`src/rtl/io_ring_pkg.sv`:
```
// Shared types and default timing for the IO ring power sequencer.
package io_ring_pkg;

  typedef enum logic [2:0] {
    ST_OFF      = 3'd0,
    ST_WAIT_SUP = 3'd1,
    ST_SETTLE   = 3'd2,
    ST_REL_ISO  = 3'd3,
    ST_ON       = 3'd4,
    ST_DRAIN    = 3'd5,
    ST_ISOLATE  = 3'd6,
    ST_FAULT    = 3'd7
  } io_seq_state_e;

  localparam int unsigned DEF_SYNC_STAGES = 2;
  localparam int unsigned DEF_SETTLE_CYC  = 64;
  localparam int unsigned DEF_ISO_CYC     = 8;
  localparam int unsigned DEF_TIMEOUT_CYC = 4096;
  localparam int unsigned DEF_CNT_W       = 13;

endpackage

```
`src/rtl/io_sync_bit.sv`:
```
// Multi-flop synchronizer for one asynchronous level; resets to 0 (supply not good).
module io_sync_bit #(
  parameter int unsigned STAGES = 2
) (
  input  logic clk,
  input  logic rst,
  input  logic d,
  output logic q
);

  logic [STAGES-1:0] sr;

  always_ff @(posedge clk or posedge rst) begin
    if (rst) begin
      sr <= '0;
    end else begin
      sr <= {sr[STAGES-2:0], d};
    end
  end

  assign q = sr[STAGES-1];

endmodule

```
`src/rtl/io_ring_pwr_seq.sv`:
```
// Power sequencer for the 1.8 V IO ring: orders isolation, retention and
// output-enable release/assertion against synchronized supply-good inputs.
module io_ring_pwr_seq
  import io_ring_pkg::*;
#(
  parameter int unsigned SYNC_STAGES = DEF_SYNC_STAGES,
  parameter int unsigned SETTLE_CYC  = DEF_SETTLE_CYC,
  parameter int unsigned ISO_CYC     = DEF_ISO_CYC,
  parameter int unsigned TIMEOUT_CYC = DEF_TIMEOUT_CYC,
  parameter int unsigned CNT_W       = DEF_CNT_W
) (
  input  logic       clk,
  input  logic       rst,
  input  logic       vddio_ok_i,
  input  logic       vdd_ok_i,
  input  logic       pwr_on_req_i,
  input  logic       fault_clr_i,
  output logic       pad_iso_o,
  output logic       pad_oe_en_o,
  output logic       pad_ret_o,
  output logic       ready_o,
  output logic       fault_o,
  output logic [2:0] state_o
);

  localparam logic [CNT_W-1:0] SETTLE_LAST  = CNT_W'(SETTLE_CYC - 1);
  localparam logic [CNT_W-1:0] ISO_LAST     = CNT_W'(ISO_CYC - 1);
  localparam logic [CNT_W-1:0] TIMEOUT_LAST = CNT_W'(TIMEOUT_CYC - 1);

  logic vddio_ok_s, vdd_ok_s, sup_ok;

  io_sync_bit #(.STAGES(SYNC_STAGES)) u_sync_vddio (
    .clk (clk),
    .rst (rst),
    .d   (vddio_ok_i),
    .q   (vddio_ok_s)
  );

  io_sync_bit #(.STAGES(SYNC_STAGES)) u_sync_vdd (
    .clk (clk),
    .rst (rst),
    .d   (vdd_ok_i),
    .q   (vdd_ok_s)
  );

  assign sup_ok = vddio_ok_s & vdd_ok_s;

  io_seq_state_e    state_q, state_d;
  logic [CNT_W-1:0] cnt_q, cnt_d, cnt_inc;
  logic             iso_q, iso_d, oe_q, oe_d, ret_q, ret_d;
  logic             ready_q, ready_d, fault_q, fault_d;
  logic             to_fault;

  assign cnt_inc = (cnt_q == '1) ? cnt_q : cnt_q + 1'b1;

  always_comb begin
    state_d  = state_q;
    cnt_d    = cnt_inc;
    iso_d    = iso_q;
    oe_d     = oe_q;
    ret_d    = ret_q;
    ready_d  = ready_q;
    fault_d  = fault_q;
    to_fault = 1'b0;

    unique case (state_q)
      ST_OFF: begin
        iso_d   = 1'b1;
        oe_d    = 1'b0;
        ret_d   = 1'b1;
        ready_d = 1'b0;
        if (pwr_on_req_i) begin
          state_d = ST_WAIT_SUP;
          cnt_d   = '0;
        end
      end
      ST_WAIT_SUP: begin
        if (cnt_q == TIMEOUT_LAST) begin
          to_fault = 1'b1;
        end else if (!pwr_on_req_i) begin
          state_d = ST_OFF;
        end else if (sup_ok) begin
          state_d = ST_SETTLE;
          cnt_d   = '0;
        end
      end
      ST_SETTLE: begin
        // a supply dip here only restarts the wait, it is not a fault
        if (!sup_ok) begin
          state_d = ST_WAIT_SUP;
          cnt_d   = '0;
        end else if (!pwr_on_req_i) begin
          state_d = ST_OFF;
        end else if (cnt_q == SETTLE_LAST) begin
          state_d = ST_REL_ISO;
          cnt_d   = '0;
          iso_d   = 1'b0;
          ret_d   = 1'b0;
        end
      end
      ST_REL_ISO: begin
        if (!sup_ok) begin
          to_fault = 1'b1;
        end else if (!pwr_on_req_i) begin
          state_d = ST_ISOLATE;
        end else if (cnt_q == ISO_LAST) begin
          state_d = ST_ON;
          oe_d    = 1'b1;
          ready_d = 1'b1;
        end
      end
      ST_ON: begin
        if (!sup_ok) begin
          to_fault = 1'b1;
        end else if (!pwr_on_req_i) begin
          state_d = ST_DRAIN;
          cnt_d   = '0;
          oe_d    = 1'b0;
          ready_d = 1'b0;
        end
      end
      ST_DRAIN: begin
        if (!sup_ok) begin
          to_fault = 1'b1;
        end else if (cnt_q == ISO_LAST) begin
          state_d = ST_ISOLATE;
        end
      end
      ST_ISOLATE: begin
        state_d = ST_OFF;
        iso_d   = 1'b1;
        ret_d   = 1'b1;
      end
      ST_FAULT: begin
        if (fault_clr_i && !pwr_on_req_i) begin
          state_d = ST_OFF;
          fault_d = 1'b0;
        end
      end
    endcase

    // every fault entry clamps the ring on the same edge
    if (to_fault) begin
      state_d = ST_FAULT;
      iso_d   = 1'b1;
      oe_d    = 1'b0;
      ret_d   = 1'b1;
      ready_d = 1'b0;
      fault_d = 1'b1;
    end
  end

  always_ff @(posedge clk or posedge rst) begin
    if (rst) begin
      state_q <= ST_OFF;
      cnt_q   <= '0;
      iso_q   <= 1'b1;
      oe_q    <= 1'b0;
      ret_q   <= 1'b1;
      ready_q <= 1'b0;
      fault_q <= 1'b0;
    end else begin
      state_q <= state_d;
      cnt_q   <= cnt_d;
      iso_q   <= iso_d;
      oe_q    <= oe_d;
      ret_q   <= ret_d;
      ready_q <= ready_d;
      fault_q <= fault_d;
    end
  end

  assign pad_iso_o   = iso_q;
  assign pad_oe_en_o = oe_q;
  assign pad_ret_o   = ret_q;
  assign ready_o     = ready_q;
  assign fault_o     = fault_q;
  assign state_o     = state_q;

  a_oe_needs_no_iso: assert property (@(posedge clk) disable iff (rst)
    pad_oe_en_o |-> !pad_iso_o);
  a_iso_oe_not_same_edge: assert property (@(posedge clk) disable iff (rst)
    !($fell(pad_iso_o) && $rose(pad_oe_en_o)));
  a_ret_low_needs_no_iso: assert property (@(posedge clk) disable iff (rst)
    !pad_ret_o |-> !pad_iso_o);

endmodule
```
`config.mk`:
```
export PLATFORM = asap7
export DESIGN_NAME = io_ring_pwr_seq
export DESIGN_NICKNAME = d
export VERILOG_FILES = /design/src/rtl/io_ring_pkg.sv /design/src/rtl/io_sync_bit.sv /design/src/rtl/io_ring_pwr_seq.sv
export SDC_FILE = /design/constraint.sdc
export NUM_CORES = 1
export LEC_CHECK = 0
export BUFFER_PORTS_ARGS = -buffer_cell BUFx4_ASAP7_75t_R
export CAP_MARGIN = 10
export CORE_UTILIZATION = 50
export CORNER = BC
export DETAILED_ROUTE_END_ITERATION = 12
export PLACE_DENSITY = 0.73
export SLEW_MARGIN = 20
export SYNTH_ARGS = -nofsm -noshare
export SYNTH_HDL_FRONTEND = slang
export SYNTH_SLANG_ARGS = --single-unit
```
`constraint.sdc`:
```
# times in ps, capacitances in fF
create_clock -name clk -period 270 [get_ports clk]
set_input_delay 67.5 -clock clk [delete_from_list [all_inputs] [get_ports clk]]
set_output_delay 67.5 -clock clk [all_outputs]
set_load 10 [all_outputs]
```
==> results.sh, run 1 <==
export IMPL_worstRegToRegCells=6
export IMPL_coreArea_um2=39.6
export IMPL_vias_per_cell=6.20
export IMPL_post_route_min_period_ps=247
export IMPL_p_per_area_nw_per_um2=24800
export IMPL_r2r_start="cnt_q[0]"
export IMPL_cts_setup_buffers=0
export IMPL_worstSkewPairLatency_ps=37
export IMPL_final_core_util=0.619
export IMPL_ir_drop_mv=6.89
export IMPL_clockBufferDepth=2
export IMPL_path_clk_slew_ps=30
export IMPL_hold_buffers=0
export IMPL_dpl_cell_count=223
export IMPL_setup_violations=0
export IMPL_final_cell_mix="DFFASRHQNx1, TIEHIx1, INVx1"
export IMPL_ioPinCount=14
export IMPL_synth_cell_type_count=32
export IMPL_ys_warn_count=1
export IMPL_p_leak_uw=0.0127
export IMPL_wl_m4_um=24
export IMPL_nets=188
export IMPL_clockRootBuffer="BUFx2"
export IMPL_htreeDepth=1
export IMPL_m2_usage=0.129
export IMPL_drv_cap=0
export IMPL_nFillCells=199
export IMPL_stdcell_area_um2=24.5
export IMPL_place_hpwl_um=261
export IMPL_cp_max_fo=12
export IMPL_finalCritPeriodShare=0.914
export IMPL_arrival_ps=179
export IMPL_cts_tree="done"
export IMPL_netlist_instances=146
export IMPL_num_antenna_cells=0
export IMPL_grt_ovfl_total=0
export IMPL_port_buffers=13
export IMPL_grt_max_degree=16
export IMPL_wl_m2_um=120
export IMPL_max_freq_mhz=4050
export IMPL_worstMarginPinSlew_ps=65.3
export IMPL_firstDrtPassIters=2
export IMPL_end_kind="output port"
export IMPL_crit_path_start_kind="flip-flop"
export IMPL_syn2layout_area_growth_pct=18.3
export IMPL_use_m4=0.0162
export IMPL_drt_iter0_markers=22
export IMPL_avgSynthCellArea_um2=0.142
export IMPL_gp_routability_congestion=0.478
export IMPL_grtUsageTotal=0.0640
export IMPL_grt_busiest_layer="M3"
export IMPL_hold_violations=0
export IMPL_synth_area_um2=20.7
export IMPL_vias=1408
export IMPL_post_place_ws_ps=39.0
export IMPL_hold_path_class="input port to flip-flop"
export IMPL_fin_ws_ps=23.2
export IMPL_m3_usage=0.145
export IMPL_cts_num_sinks=23
export IMPL_crit_start="state_o[0]"
export IMPL_synth_seq_cells=23
export IMPL_grt_pass1_vias=1334
export IMPL_crit_end="state_o[0]"
export IMPL_die_area_um2=71.1
export IMPL_final_setup_skew_ps=4.01
export IMPL_cts_buffers_inserted=3
export IMPL_post_dp_cell_area_um2=24.0
export IMPL_r2r_end="cnt_q[11]"
export IMPL_fin_cells=227
export IMPL_routed_wl_um=340
export IMPL_layout_drive_gt1_share=0.298
export IMPL_worst_ep_required_time_ps=203
export IMPL_m3_length_um=187
export IMPL_drv_slew=0
export IMPL_drc=0
export IMPL_fin_tns_setup_ps=0
export IMPL_reg2reg_slack_ps=35
export IMPL_die_height_um=8.43
export IMPL_seq_area_frac_synth=0.421
export IMPL_grt_pass1_wl_um=575
export IMPL_slew_headroom=0.796
export IMPL_initial_core_util=0.523
export IMPL_rsz0062_at_grt="no"
export IMPL_rows=23
export IMPL_ant_nets=0
export IMPL_critPathKind="flip-flop to output port"
export IMPL_ctsResizeCount=0
export IMPL_die_w_um=8.43
export IMPL_status="complete, no violations"
export IMPL_post_drt_wl_per_cell_um=1.50
-- flip-flops by register name, summed over array words and instances (netlist names) --
name,cells
cnt_q,13
state_o,3
u_sync_vdd.sr,2
u_sync_vddio.sr,2
fault_o,1
pad_ret_o,1
ready_o,1
-- final cells by class --
class,count,area [um2],area share
clock buffer,4,0.452,0.0185
inverter,16,0.729,0.0298
multi-input combinational,99,10.6,0.435
sequential,23,8.72,0.356
tap,46,1.34,0.0548
tie,23,1.01,0.0411
timing repair buffer,16,1.59,0.0649
-- synthesized netlist by cell type --
library cell,count,area [um2]
OA21x2,8,0.816
INVx2,2,0.117
OAI21x1,6,0.700
OR5x1,2,0.233
AND2x2,8,0.700
BUFx2,6,0.437
OR3x1,12,1.05
AND4x1,2,0.204
OA31x2,1,0.219
AOI211x1,1,0.175
NAND3x1,1,0.160
XOR2x2,4,0.642
AOI21x1,1,0.117
BUFx4f,1,0.117
NAND2x2,1,0.146
NOR2x1,7,0.612
XNOR2x2,1,0.160
TIEHIx1,1,0.0437
OR4x1,4,0.408
AO221x1,1,0.146
OA211x2,3,0.350
OR2x6,1,0.175
AND3x1,6,0.525
AND3x4,3,0.612
NAND2x1,11,0.962
AOI22x1,2,0.292
DFFASRHQNx1,23,8.72
NOR3x1,1,0.160
INVx1,14,0.612
AO21x1,9,0.787
OR2x2,2,0.175
AO32x1,1,0.117
-- metrics by stage --
stage	hold slack (ps)	total power [uW]
2_1_floorplan	30.8	488
3_3_place_gp	30.9	526
3_5_place_dp	31.3	528
4_1_cts	31.1	608
5_1_grt	29.4	627
6_report	31.6	607
-- where the power goes --
part,leakage [uW],internal (uW),switching [uW]
logic,0.00980,166,185
registers,0.00255,136,39.2
clock network,0.000359,40.3,40.2
total,0.0127,343,264
-- how the worst min path moves through the flow --
| stage | startpoint | endpoint | slack (ps) | depth (start not counted) |
|---|---|---|---|---|
| after floorplan | u_sync_vdd.sr[0] | u_sync_vdd.sr[1] | 31 | 1 |
| after global placement | u_sync_vdd.sr[0] | u_sync_vdd.sr[1] | 31 | 1 |
| after detailed placement | u_sync_vddio.sr[0] | u_sync_vddio.sr[1] | 31 | 1 |
| after CTS | vddio_ok_i | u_sync_vddio.sr[0] | 31 | 1 |
| after global routing | vddio_ok_i | u_sync_vddio.sr[0] | 29 | 1 |
| final | vddio_ok_i | u_sync_vddio.sr[0] | 32 | 1 |
-- critical path, stage by stage (launching register included) --
cell         delay [ps]
DFFASRHQNx1          70
INVx1                37
BUFx4                35
-- logic make-up (layout without fill, tap and decap cells) --
group / count (synthesis) / count (layout) / share of synthesized area
xor gates and xnor gates: 5 / 5 / 0.0388
AOI/OAI and AO/OA: 33 / 33 / 0.180
DFF: 23 / 23 / 0.421
and+or+nand+nor: 61 / 61 / 0.296
buffers and inverters: 23 / 36 / 0.0620
other: 1 / 23 / 0.00211
-- layer usage --
| metal | vias to the layer above | part of all wire |
|---|---|---|
| M2 | 795 | 0.35 |
| M3 | 60 | 0.55 |
| M5 | 0 | 0.024 |
| M1 | 545 | - |
| M4 | 8 | 0.071 |
| M7 | - | 0 |
| M6 | 0 | 0 |
(Power assumes the default switching activity.)
==> run 2: changes to the inputs <==
--- a/config.mk
+++ b/config.mk
@@ -7,11 +7,11 @@
 export LEC_CHECK = 0
 export BUFFER_PORTS_ARGS = -buffer_cell BUFx4_ASAP7_75t_R
 export CAP_MARGIN = 10
+export CORE_MARGIN = 1
 export CORE_UTILIZATION = 50
 export CORNER = BC
 export DETAILED_ROUTE_END_ITERATION = 12
-export PLACE_DENSITY = 0.73
-export SLEW_MARGIN = 20
+export PLACE_DENSITY = 0.75
 export SYNTH_ARGS = -nofsm -noshare
 export SYNTH_HDL_FRONTEND = slang
 export SYNTH_SLANG_ARGS = --single-unit
==> constraint.sdc (replaced) <==
# times in ps, capacitances in fF
create_clock -name clk -period 220 [get_ports clk]
set_input_delay 55 -clock clk [delete_from_list [all_inputs] [get_ports clk]]
set_output_delay 55 -clock clk [all_outputs]
set_load 10 [all_outputs]
==> run 2 against run 1 <==
  * Count of clock-buffer cells in the layout unchanged
  * Sequential cell count unchanged
  * First-iteration DRC count rose to 3.1 times the previous value
  * Clock power up 22%
  * Global-route usage up 0.51 points
  * Total power up 32%
  * Die area unchanged
  * Combinational power up 44%
  * Utilization up 3.3 points
  * Highest routed layer unchanged
  * Largest power group unchanged
  * Cell count up 6.6%
==> results.sh, run 2 (synthesis gave the netlist of run 1 again) <==
export IMPL_nFillCells=196
export IMPL_rsz0062_at_grt="no"
export IMPL_final_cell_mix="DFFASRHQNx1, TIEHIx1, BUFx3"
export IMPL_hold_violations=0
export IMPL_clockBufferDepth=2
export IMPL_largest_register="cnt_q"
export IMPL_vias=1478
export IMPL_grt_ovfl_total=0
export IMPL_clockRootBuffer="BUFx2"
export IMPL_die_height_um=8.43
export IMPL_initial_core_util=0.523
export IMPL_crit_path_start_kind="flip-flop"
export IMPL_slew_headroom=0.713
export IMPL_rows=23
export IMPL_crit_chain="AND4x1, AND4x1, NAND3x1, AO32x1, OR4x1, OA31x2"
export IMPL_seq_area_um2=8.72
export IMPL_status="complete, no violations"
export IMPL_max_freq_mhz=4640
export IMPL_syn2layout_area_growth_pct=24.7
export IMPL_nets=203
export IMPL_post_drt_wl_per_cell_um=1.55
export IMPL_grt_pass1_vias=1360
export IMPL_crit_buf_inv=0
export IMPL_ant_nets=0
export IMPL_grt_pass1_wl_um=618
export IMPL_drv_cap=0
export IMPL_p_leak_uw=0.0141
export IMPL_place_hpwl_um=286
export IMPL_grtUsageTotal=0.0692
export IMPL_multi_input_area_um2=10.6
export IMPL_drc=0
export IMPL_firstDrtPassIters=3
export IMPL_ctsResizeCount=0
export IMPL_drt_iter0_markers=68
export IMPL_critical_path_max_stage_delay_ps=59
export IMPL_htreeDepth=1
export IMPL_setup_violations=0
export IMPL_hold_path_class="input port to flip-flop"
export IMPL_wl_m2_um=135
export IMPL_cp_max_fo=5
export IMPL_post_route_min_period_ps=216
export IMPL_p_per_area_nw_per_um2=31100
export IMPL_end_kind="flip-flop"
export IMPL_ioPinCount=14
export IMPL_worstMarginPinSlew_ps=92.0
export IMPL_cts_buffers_inserted=3
export IMPL_die_area_um2=71.1
export IMPL_worst_path_most_repeated_cell="AND4x1"
export IMPL_worstSkewPairLatency_ps=37
export IMPL_routed_wl_um=374
export IMPL_num_antenna_cells=0
export IMPL_slowest_stage="DFFASRHQNx1"
export IMPL_grt_max_degree=16
export IMPL_final_setup_skew_ps=4.06
export IMPL_p_total_uw=801
export IMPL_critPathKind="flip-flop to flip-flop"
export IMPL_gp_routability_congestion=0.496
export IMPL_cpLargestDelayFamily="simple AND/OR/NAND/NOR gates"
export IMPL_coreArea_um2=39.6
export IMPL_finalCritPeriodShare=0.980
export IMPL_wl_m4_um=34
export IMPL_layout_drive_gt1_share=0.352
export IMPL_m3_length_um=198
export IMPL_vias_per_cell=6.11
export IMPL_arrival_ps=249
export IMPL_port_buffers=13
export IMPL_cts_tree="done"
export IMPL_path_clk_slew_ps=30
export IMPL_drv_slew=0
export IMPL_ir_drop_mv=11.1
export IMPL_final_core_util=0.652
export IMPL_worst_ep_required_time_ps=253
export IMPL_largest_reg_flops=13
export IMPL_cts_num_sinks=23
export IMPL_die_w_um=8.43
==> run 2: power by group <==
| part | switching, uW | total (uW) | internal [uW] |
|---|---|---|---|
| registers | 28.7 | 195 | 167 |
| clock network | 48.9 | 98.3 | 49.4 |
| logic | 263 | 507 | 245 |
| total | 340 | 801 | 460 |
==> run 2: through the flow <==
| step | cell area [um2] | setup WS, ps | instances | TNS, ps | hold WS [ps] |
|---|---|---|---|---|---|
| detailed placement | 24.9 | -2.23 | 233 | -3.06 | 32.3 |
| CTS | 25.6 | 1.08 | 240 | 0 | 18.4 |
| global placement | 24.9 | 1.99 | 233 | 0 | 32.5 |
| finish | 25.8 | 4.44 | 242 | 0 | 18.1 |
| global route | 25.8 | 0.0443 | 242 | 0 | 16.9 |
| floorplan | 21.7 | 2.78 | 168 | 0 | 30.8 |
==> run 2: path summary, 6_finish.rpt <==
path / slack [ps] / startpoint / end / cells after the start
max: 4 / cnt_q[9] / state_o[0] / 6
min: 18 / vddio_ok_i / u_sync_vddio.sr[0] / 1
max reg2reg: 4 / cnt_q[9] / state_o[0] / 6
min reg2reg: 32 / u_sync_vddio.sr[0] / u_sync_vddio.sr[1] / 1
max in group asynchronous: 126 / rst / cnt_q[11] / 3
min in group asynchronous: 38 / rst / u_sync_vddio.sr[0] / 2
==> run 2: what timing repair did <==
| item | CTS | global route |
|---|---|---|
| setup buffers | 3 | 2 |
| cloned | 0 | 0 |
| endpoints found under the setup margin | 5 | 3 |
| hold buffers | 0 | 0 |
| pin swaps | 0 | 2 |
==> run 2: area by class of cell <==
class | instances | area share
clock buffers | 4 | 0.0175
repair buffers | 31 | 0.112
well taps | 46 | 0.0520
inverters | 16 | 0.0283
multi-input cells | 99 | 0.413
tie cells | 23 | 0.0390
flip-flops and latches | 23 | 0.338
==> run 2: layer usage <==
layer	part of all wire	track usage	up-vias
M1	-	-	575
M2	0.36	0.149	797
M3	0.53	0.148	95
M4	0.091	0.0204	11
M5	0.016	0.0189	0
M6	0	0	0
M7	0	0	-
==> run 3: changes to the inputs <==
--- a/config.mk
+++ b/config.mk
@@ -5,13 +5,13 @@
 export SDC_FILE = /design/constraint.sdc
 export NUM_CORES = 1
 export LEC_CHECK = 0
-export BUFFER_PORTS_ARGS = -buffer_cell BUFx4_ASAP7_75t_R
 export CAP_MARGIN = 10
 export CORE_MARGIN = 1
 export CORE_UTILIZATION = 50
 export CORNER = BC
 export DETAILED_ROUTE_END_ITERATION = 12
-export PLACE_DENSITY = 0.75
+export DONT_BUFFER_PORTS = 1
+export PLACE_DENSITY = 0.72
 export SYNTH_ARGS = -nofsm -noshare
 export SYNTH_HDL_FRONTEND = slang
 export SYNTH_SLANG_ARGS = --single-unit
==> run 3 against run 2 <==
  * Routed wire length decreased by 7.5%
  * Total power down 3.9%
  * Setup slack better by 1.1 ps
  * Highest routed layer unchanged
  * Largest power group unchanged
  * First-iteration DRC count decreased by 46%
  * Clock skew shrank 0.44 ps
  * Cell count decreased by 4.5%
  * Non-clock buffer count down 11
  * Sequential cell count did not move
==> results.sh, run 3 (synthesis gave the netlist of run 1 again) <==
export IMPL_status="complete, no violations"
export IMPL_grt_pass1_vias=1326
export IMPL_die_area_um2=71.1
export IMPL_timing_hold_ws_ps=5.05
export IMPL_wl_m4_um=24
export IMPL_post_route_min_period_ps=214
export IMPL_die_height_um=8.43
export IMPL_crit_path_start_kind="flip-flop"
export IMPL_clockBufferDepth=2
export IMPL_initial_core_util=0.523
export IMPL_worstSkewPairLatency_ps=36
export IMPL_ir_drop_mv=8.28
export IMPL_place_hpwl_um=256
export IMPL_ant_nets=0
export IMPL_r2r_start="cnt_q[3]"
export IMPL_p_per_area_nw_per_um2=31200
export IMPL_fin_tns_setup_ps=0
export IMPL_post_drt_wl_per_cell_um=1.50
export IMPL_max_freq_mhz=4660
export IMPL_layout_drive_gt1_share=0.319
export IMPL_final_core_util=0.624
export IMPL_worstMarginPinSlew_ps=127
export IMPL_wl_m2_um=133
export IMPL_finalCritPeriodShare=0.975
export IMPL_routed_wl_um=346
export IMPL_slew_headroom=0.604
export IMPL_crit_start="cnt_q[3]"
export IMPL_cts_tree="done"
export IMPL_final_setup_skew_ps=3.62
export IMPL_cts_buffers_inserted=3
export IMPL_die_w_um=8.43
export IMPL_htreeDepth=1
export IMPL_vias=1417
export IMPL_critPathKind="flip-flop to flip-flop"
export IMPL_largest_register="cnt_q"
export IMPL_setup_violations=0
export IMPL_final_cell_mix="DFFASRHQNx1, TIEHIx1, BUFx3"
export IMPL_firstDrtPassIters=3
export IMPL_worst_ep_required_time_ps=244
export IMPL_hold_path_class="input port to flip-flop"
export IMPL_nets=192
export IMPL_drv_cap=0
export IMPL_cts_num_sinks=23
export IMPL_drv_slew=0
export IMPL_arrival_ps=238
export IMPL_nFillCells=206
export IMPL_grtUsageTotal=0.0639
export IMPL_largest_reg_flops=13
export IMPL_clockRootBuffer="BUFx2"
export IMPL_syn2layout_area_growth_pct=19.4
export IMPL_m3_length_um=177
export IMPL_path_clk_slew_ps=29
export IMPL_port_buffers=0
export IMPL_p_leak_uw=0.0132
export IMPL_drc=0
export IMPL_hold_violations=0
export IMPL_num_antenna_cells=0
export IMPL_hp_start="vdd_ok_i"
export IMPL_rows=23
export IMPL_grt_pass1_wl_um=575
export IMPL_ioPinCount=14
export IMPL_vias_per_cell=6.13
export IMPL_grt_ovfl_total=0
export IMPL_end_kind="flip-flop"
export IMPL_gp_routability_congestion=0.499
export IMPL_cp_max_fo=6
export IMPL_grt_max_degree=22
export IMPL_drt_iter0_markers=37
export IMPL_coreArea_um2=39.6
export IMPL_rsz0062_at_grt="no"
[run 3: changes by cell type in the layout (fill, tap and decap cells not counted), sizes merged]
| cell | previous run | this run |
|---|---|---|
| BUF | 35 | 24 |
[run 3: worst paths after layout]
path                            depth (start not counted)               end  slack, ps
worst max-delay path                                    6         cnt_q[11]          6
worst min-delay path                                    0  u_sync_vdd.sr[0]          5
worst max register to register                          6         cnt_q[11]          6
worst min register to register                          1  u_sync_vdd.sr[1]         32
max in group asynchronous                               2        state_o[1]        130
min in group asynchronous                               1  u_sync_vdd.sr[1]         33
[run 3: power breakdown]
group          leakage, uW  total (uW)  switching (uW)  internal [uW]
clock             0.000359        97.9            48.4           49.4
sequential         0.00255         195            27.9            167
combinational       0.0103         478             255            222
[run 3: cell type report]
class,count,area [um2],share of cell area
sequential,23,8.72,0.353
clock buffer,4,0.452,0.0183
tap,46,1.34,0.0543
multi-input combinational,99,10.7,0.433
timing repair buffer,20,1.75,0.0708
inverter,16,0.729,0.0295
tie,23,1.01,0.0407
[run 3: stage by stage]
step                cells  cell area (um2)  power (uW)  setup WS, ps
global route          231             24.7         795         0.612
floorplan             168             21.7         599          2.78
CTS                   226             24.2         760         0.896
detailed placement    221             23.7         659          7.15
finish                231             24.7         770          5.57
global placement      221             23.7         653          10.3
[run 3: critical path, cell delays in order, from the launching register on]
cell         delay [ps]
DFFASRHQNx1          47
OR5x1                44
NOR2x1               23
NAND2x2              13
OR4x1                33
XOR2x2               26
AND2x2               14
[run 3: per-layer routing]
metal	part of all wire	GRT usage
M7	0	0
M6	0	0
M5	0.029	0.0214
M4	0.069	0.0150
M3	0.51	0.131
M2	0.38	0.145
[run 3: repair_timing]
item                                    CTS  global route
hold endpoints to repair                  0             0
endpoints found under the setup margin    1             4
setup buffers                             1             5
pin swaps                                 0             2
hold buffers                              0             0
resized for setup                         0             1
